`src/rtl/bit3_comparator.sv`:
```
// bit3_comparator: registered magnitude comparator with one-hot gt/eq/lt result.
// Operands are sampled on in_valid; the result holds until the next sample.
// chg pulses for one cycle when a new result class differs from the held one.
// Optional macro BIT3_CMP_SIGNED_EN: when defined, operands compare as
// two's-complement signed values; otherwise they compare as unsigned.
module bit3_comparator #(
    parameter int WIDTH = 3
) (
    input  logic             clk,
    input  logic             rst_n,
    input  logic [WIDTH-1:0] a,
    input  logic [WIDTH-1:0] b,
    input  logic             in_valid,
    output logic             gt,
    output logic             eq,
    output logic             lt,
    output logic             out_valid,
    output logic             chg
);

    // Flipping the sign bit maps two's-complement ordering onto unsigned
    // ordering, so one unsigned compare chain serves both modes.
`ifdef BIT3_CMP_SIGNED_EN
    localparam logic [WIDTH-1:0] SIGN_FLIP = {1'b1, {(WIDTH-1){1'b0}}};
`else
    localparam logic [WIDTH-1:0] SIGN_FLIP = '0;
`endif

    logic [WIDTH-1:0] a_ord;
    logic [WIDTH-1:0] b_ord;
    logic [WIDTH:0]   gt_chain;
    logic [WIDTH:0]   lt_chain;

    logic gt_cmp, eq_cmp, lt_cmp;

    logic gt_reg, eq_reg, lt_reg, out_valid_reg, chg_reg;
    logic gt_next, eq_next, lt_next, out_valid_next, chg_next;

    assign a_ord = a ^ SIGN_FLIP;
    assign b_ord = b ^ SIGN_FLIP;

    // Ripple from LSB to MSB: a higher bit that differs overrides any
    // decision made by the lower bits; equal bits pass the lower decision up.
    assign gt_chain[0] = 1'b0;
    assign lt_chain[0] = 1'b0;

    generate
        for (genvar gi = 0; gi < WIDTH; gi++) begin : g_cmp_bit
            logic bit_same;
            assign bit_same         = ~(a_ord[gi] ^ b_ord[gi]);
            assign gt_chain[gi + 1] = (a_ord[gi] & ~b_ord[gi]) | (bit_same & gt_chain[gi]);
            assign lt_chain[gi + 1] = (~a_ord[gi] & b_ord[gi]) | (bit_same & lt_chain[gi]);
        end
    endgenerate

    // Equality is simply "neither greater nor less", which keeps the
    // three flags one-hot by construction.
    assign gt_cmp = gt_chain[WIDTH];
    assign lt_cmp = lt_chain[WIDTH];
    assign eq_cmp = ~gt_cmp & ~lt_cmp;

    // Next-state: capture a new result on in_valid, otherwise hold. The
    // pre-valid all-zero state never equals a one-hot result, so the first
    // sample after reset naturally raises chg.
    always_comb begin
        gt_next        = gt_reg;
        eq_next        = eq_reg;
        lt_next        = lt_reg;
        out_valid_next = out_valid_reg;
        chg_next       = 1'b0;
        if (in_valid) begin
            gt_next        = gt_cmp;
            eq_next        = eq_cmp;
            lt_next        = lt_cmp;
            out_valid_next = 1'b1;
            chg_next       = ({gt_cmp, eq_cmp, lt_cmp} != {gt_reg, eq_reg, lt_reg});
        end
    end

    // Result and status registers; reset clears everything immediately.
    always_ff @(posedge clk or negedge rst_n) begin
        if (!rst_n) begin
            gt_reg        <= 1'b0;
            eq_reg        <= 1'b0;
            lt_reg        <= 1'b0;
            out_valid_reg <= 1'b0;
            chg_reg       <= 1'b0;
        end else begin
            gt_reg        <= gt_next;
            eq_reg        <= eq_next;
            lt_reg        <= lt_next;
            out_valid_reg <= out_valid_next;
            chg_reg       <= chg_next;
        end
    end

    assign gt        = gt_reg;
    assign eq        = eq_reg;
    assign lt        = lt_reg;
    assign out_valid = out_valid_reg;
    assign chg       = chg_reg;

endmodule

```
`config.mk`:
```
export PLATFORM = asap7
export DESIGN_NAME = bit3_comparator
export DESIGN_NICKNAME = d
export VERILOG_FILES = /design/src/rtl/bit3_comparator.sv
export SDC_FILE = /design/constraint.sdc
export NUM_CORES = 1
export LEC_CHECK = 0
export ABC_AREA = 1
export BUFFER_PORTS_ARGS = -buffer_cell BUFx2_ASAP7_75t_R
export CELL_PAD_IN_SITES_DETAIL_PLACEMENT = 1
export CELL_PAD_IN_SITES_GLOBAL_PLACEMENT = 1
export CORE_AREA = 1 1 5.1 5.3
export CORNER = BC
export DETAILED_ROUTE_END_ITERATION = 12
export DIE_AREA = 0 0 6.1 6.3
export PLACE_DENSITY = 0.88
export SYNTH_ARGS = -nofsm -noshare
export SYNTH_HDL_FRONTEND = slang
export SYNTH_SLANG_ARGS = --single-unit
```
`constraint.sdc`:
```
# times in ps, capacitances in fF
create_clock -name clk -period 260 [get_ports clk]
set_input_delay 52 -clock clk [delete_from_list [all_inputs] [get_ports clk]]
set_output_delay 52 -clock clk [all_outputs]
set_load 3 [all_outputs]
```
## Word level (Yosys, flattened, before mapping)

Cells that the tools add are included.

| storage, ports and cells | value |
|---|---|
| flip-flop bits (word level) | 5 |
| bits in latches | 0 |
| memory bits (writable) | 0 |
| memory bits (read-only) | 0 |
| input port bits | 9 |
| output and inout port bits | 5 |
| word-level logic and storage cells | 34 |
| memories kept | 0 |

| cells by class | value |
|---|---|
| add/sub/neg operators | 0 |
| multipliers | 0 |
| divide/modulo/power cells | 0 |
| $lt $le $gt $ge | 0 |
| equality and inequality tests | 1 |
| shifts and indexed selects | 0 |
| muxes and demuxes | 1 |
| bitwise operators | 27 |
| reductions and logical operators | 0 |

Operators with widths:

| cell | number |
|---|---|
| $and 1x1->1 | 11 |
| $not 1->1 | 10 |
| $or 1x1->1 | 4 |
| $ne 3x3->1 | 1 |
| $xor 1x1->1 | 2 |
| $mux 1 | 1 |

## Logic depth before layout (Yosys ltp)

| logic depth | value |
|---|---|
| depth in word-level cells | 10 |
| gate-level depth with buffers | 8 |

## Worst setup path after synthesis

No wires, ideal clock.

| path | value |
|---|---|
| path kind | input port to flip-flop |
| start | in a[0] |
| end | reg chg_reg, in the netlist chg |
| setup time | 15.1 ps |
| data arrival time | 128.3 ps |
| required time | 244.9 ps |
| path slack | 116.6 ps |
| stages on the path | 7 |
| path buffers | 0 |
| path through | INVx1 > NAND2x1 > NAND2x1 > AOI21x1 > XOR2x1 > NOR2x1 > AOI21x1 |

| between the ends | value |
|---|---|
| longest elaborated chain between the ends | 10 |
| elaborated cells between the ends (all ways) | 16 |
| those cells by class | eq/ne: 1; mux: 1; bitwise: 14 |

RTL lines:

| element | RTL line | RTL |
|---|---|---|
| from (decl) | 11 | `input logic [WIDTH-1:0] a,` |
| $not 1->1 | 52 | `assign lt_chain[gi + 1] = (~a_ord[gi] & b_ord[gi]) \| (bit_same & lt_chain[gi]);` |
| $and 1x1->1 (2 in a row) | 52 |  |
| $or 1x1->1 | 52 |  |
| $and 1x1->1 | 52 |  |
| $or 1x1->1 | 52 |  |
| $not 1->1 | 60 | `assign eq_cmp = ~gt_cmp & ~lt_cmp;` |
| $and 1x1->1 | 60 |  |
| $ne 3x3->1 * | 76 | `chg_next = ({gt_cmp, eq_cmp, lt_cmp} != {gt_reg, eq_reg, lt_reg});` |
| $mux 1 * | 71 | `if (in_valid) begin` |
| via chg_next | 37 | `logic gt_next, eq_next, lt_next, out_valid_next, chg_next;` |
| to (signal assigned) | 93 | `chg_reg <= chg_next;` |
| to (decl) | 36 | `logic gt_reg, eq_reg, lt_reg, out_valid_reg, chg_reg;` |

The timed path passes the listed nets; every way through them passes the cells marked *.
A chain may end at the register's enable or synchronous reset.

## Worst setup path after layout

| path | value |
|---|---|
| start | reg eq_reg, in the netlist eq |
| end | out eq |

RTL lines:

| element | RTL line | RTL |
|---|---|---|
| from (decl) | 36 |  |
| from (signal assigned) | 90 | `eq_reg <= eq_next;` |
| to (decl) | 15 | `output logic eq,` |

No word-level cell between the ends.

==> impl_metrics.env <==
export IMPL_grt_max_degree=7
export IMPL_numCtsBuffers=3
export IMPL_fillCellCount=141
export IMPL_fmax_ghz=6.13
export IMPL_core_area_um2=16.4
export IMPL_drive_gt1_share_pct=34.7
export IMPL_grt_m3_usage_pct=8.71
export IMPL_yosysTopAreaCell="DFFASRHQNx1"
export IMPL_cts_root_buffer="BUFx2"
export IMPL_synth_ff_latch_count=5
export IMPL_cts_reportedPaths_clkPinSlew_ps=9
export IMPL_drv_cap=0
export IMPL_max_slew_margin_rel_pct=89.3
export IMPL_final_util_pct=52.7
export IMPL_ys_top_cells_by_area="DFFASRHQNx1 30%, NAND2x1 14%, NOR2x1 9.6%"
export IMPL_detail_route_iter0_violations=3
export IMPL_ctsResizeCount=0
export IMPL_power_leakage_nw=4.32
export IMPL_vias_per_cell=4.22
export IMPL_cts_hold_buffers=0
export IMPL_rsz0062_at_grt="no"
export IMPL_postRouteAntennaNets=0
export IMPL_diodes=0
export IMPL_grt_use_m4_pct=1.72
export IMPL_power_uw=101
export IMPL_tightestPinTransition_ps=34.4
export IMPL_nets=85
export IMPL_outcome="complete, no violations"
export IMPL_grt_pass1_vias=524
export IMPL_clk_latency_ps=27
export IMPL_crit_arrival_ps=111
export IMPL_place_port_buffers=13
export IMPL_crit_type="reg -> out"
export IMPL_comb_power_share_pct=38.3
export IMPL_timing_final_crit_share_pct=62.7
export IMPL_hp_class="in -> async"
export IMPL_dpl_hpwl_um=105
export IMPL_htree_levels=1
export IMPL_cp_end_kind="output pin"
export IMPL_drc=0
export IMPL_grt_overflow=0
export IMPL_layout_commonest_cell="BUFx2"
export IMPL_timing_hold_violations_final=0
export IMPL_die_height_um=6.30
export IMPL_ys_types=16
export IMPL_required_ps=208
export IMPL_power_share_clock_pct=32.3
export IMPL_power_density_mw_per_mm2=11700
export IMPL_initial_core_util_pct=38.8
export IMPL_first_pass_iters=2
export IMPL_wl_per_cell_um=1.05
export IMPL_grt_m2_usage_pct=6.10
export IMPL_die_w_um=6.10
export IMPL_wirelength_um=110
export IMPL_cp_start_kind="flop"
export IMPL_areaGrowthSynthToFinish_pct=36.0
export IMPL_power_frac_seq_pct=29.4
export IMPL_min_period_ps=163
export IMPL_syn_area_um2=6.36
export IMPL_grt_busiest_layer="M3"
export IMPL_place_inst=101
export IMPL_gp_congestion=0.461
export IMPL_layout_common_cells="17 x BUFx2, 10 x NAND2x1, 9 x INVx1, 7 x NOR2x1"
export IMPL_cp_max_fo=3
export IMPL_setup_viol=0
export IMPL_std_cell_rows=15
export IMPL_clock_path_buffers=2
export IMPL_grt_pass1_wl_um=194
export IMPL_ys_seq_area_share_pct=29.8
export IMPL_syn_inst=54
export IMPL_cts_setup_buffers=0
export IMPL_ioPinCount=14
export IMPL_netlist_area_leader_share_pct=29.8
export IMPL_swShare_pct=37.9
export IMPL_yosysWarningCount=1
export IMPL_finalSetupTns_ps=0
export IMPL_p_int_uw=62.9
export IMPL_gr_usage_all_layers_pct=4.28
export IMPL_slew_viol_final=0
export IMPL_vias=443
export IMPL_holdWs_ps=19.4
export IMPL_cts_sinks=5
export IMPL_stdcell_count=105
export IMPL_worst_clock_skew_ps=1.20
export IMPL_switching_power_uw=38.3
export IMPL_die_area_um2=38.4
export IMPL_ir_worst_vdd_mv=2.11
export IMPL_cts_tree="built"
export IMPL_avgSynthCellArea_um2=0.118
## final timing paths
kind | from | endpoint | slack (ps) | cells after the start
max | eq | eq | 97 | 2
min | rst_n | gt | 19 | 1
max reg2reg | eq | chg | 149 | 4
min reg2reg | out_valid | out_valid | 38 | 1
max in group asynchronous | rst_n | chg | 230 | 1
min in group clk | out_valid | out_valid | 38 | 1
## kinds of logic after synthesis
group,share of synthesized area (%)
DFF,29.8
xor gates and xnor gates,5.50
and+or+nand+nor,37.8
AOI/OAI and AO/OA,15.1
other,0.688
buffers and inverters,11.0
## critical path, cell delays in order (launching register included)
cell and delay (ps):
DFFASRHQNx1 46, INVx1 17, BUFx2 20
## per-layer routing
| metal | up-vias | wire (µm) |
|---|---|---|
| M1 | 193 | - |
| M2 | 219 | 31 |
| M3 | 22 | 57 |
| M4 | 9 | 9 |
| M5 | 0 | 11 |
| M6 | 0 | 0 |
| M7 | - | 0 |
## synth_stat cells
| cell | count |
|---|---|
| XOR2x1 | 2 |
| INVx3 | 3 |
| NOR2x2 | 2 |
| INVx4 | 1 |
| AND2x2 | 1 |
| TIEHIx1 | 1 |
| NAND2x1 | 10 |
| OAI21x1 | 3 |
| NOR2x1 | 7 |
| AO21x1 | 3 |
| INVx1 | 9 |
| DFFASRHQNx1 | 5 |
| AND3x1 | 1 |
| NAND3x1 | 1 |
| AOI21x1 | 3 |
| NAND2x2 | 2 |
## power by group through the flow
stage               sequential [mW]  combinational, mW  clock (mW)
floorplan                    0.0298             0.0281           0
global placement             0.0301             0.0384           0
detailed placement           0.0302             0.0391           0
CTS                          0.0298             0.0391      0.0326
global route                 0.0300             0.0407      0.0340
finish                       0.0298             0.0387      0.0327
## through the flow
step / instance area, µm² / setup slack, ps
floorplan: 6.53 / 117
global placement: 8.35 / 90.2
detailed placement: 8.35 / 88.5
CTS: 8.65 / 97.1
global route: 8.65 / 94.0
finish: 8.65 / 97.0
## layout make-up
class / count / area [µm²] / share of cell area (%)
Clock buffer: 4 / 0.292 / 3.37
Timing Repair Buffer: 13 / 0.948 / 11.0
Tie cell: 5 / 0.219 / 2.53
Multi-Input combinational cell: 35 / 3.72 / 43.0
Sequential cell: 5 / 1.90 / 21.9
Tap cell: 30 / 0.875 / 10.1
Inverter: 13 / 0.700 / 8.09
(Power assumes the default switching activity.)
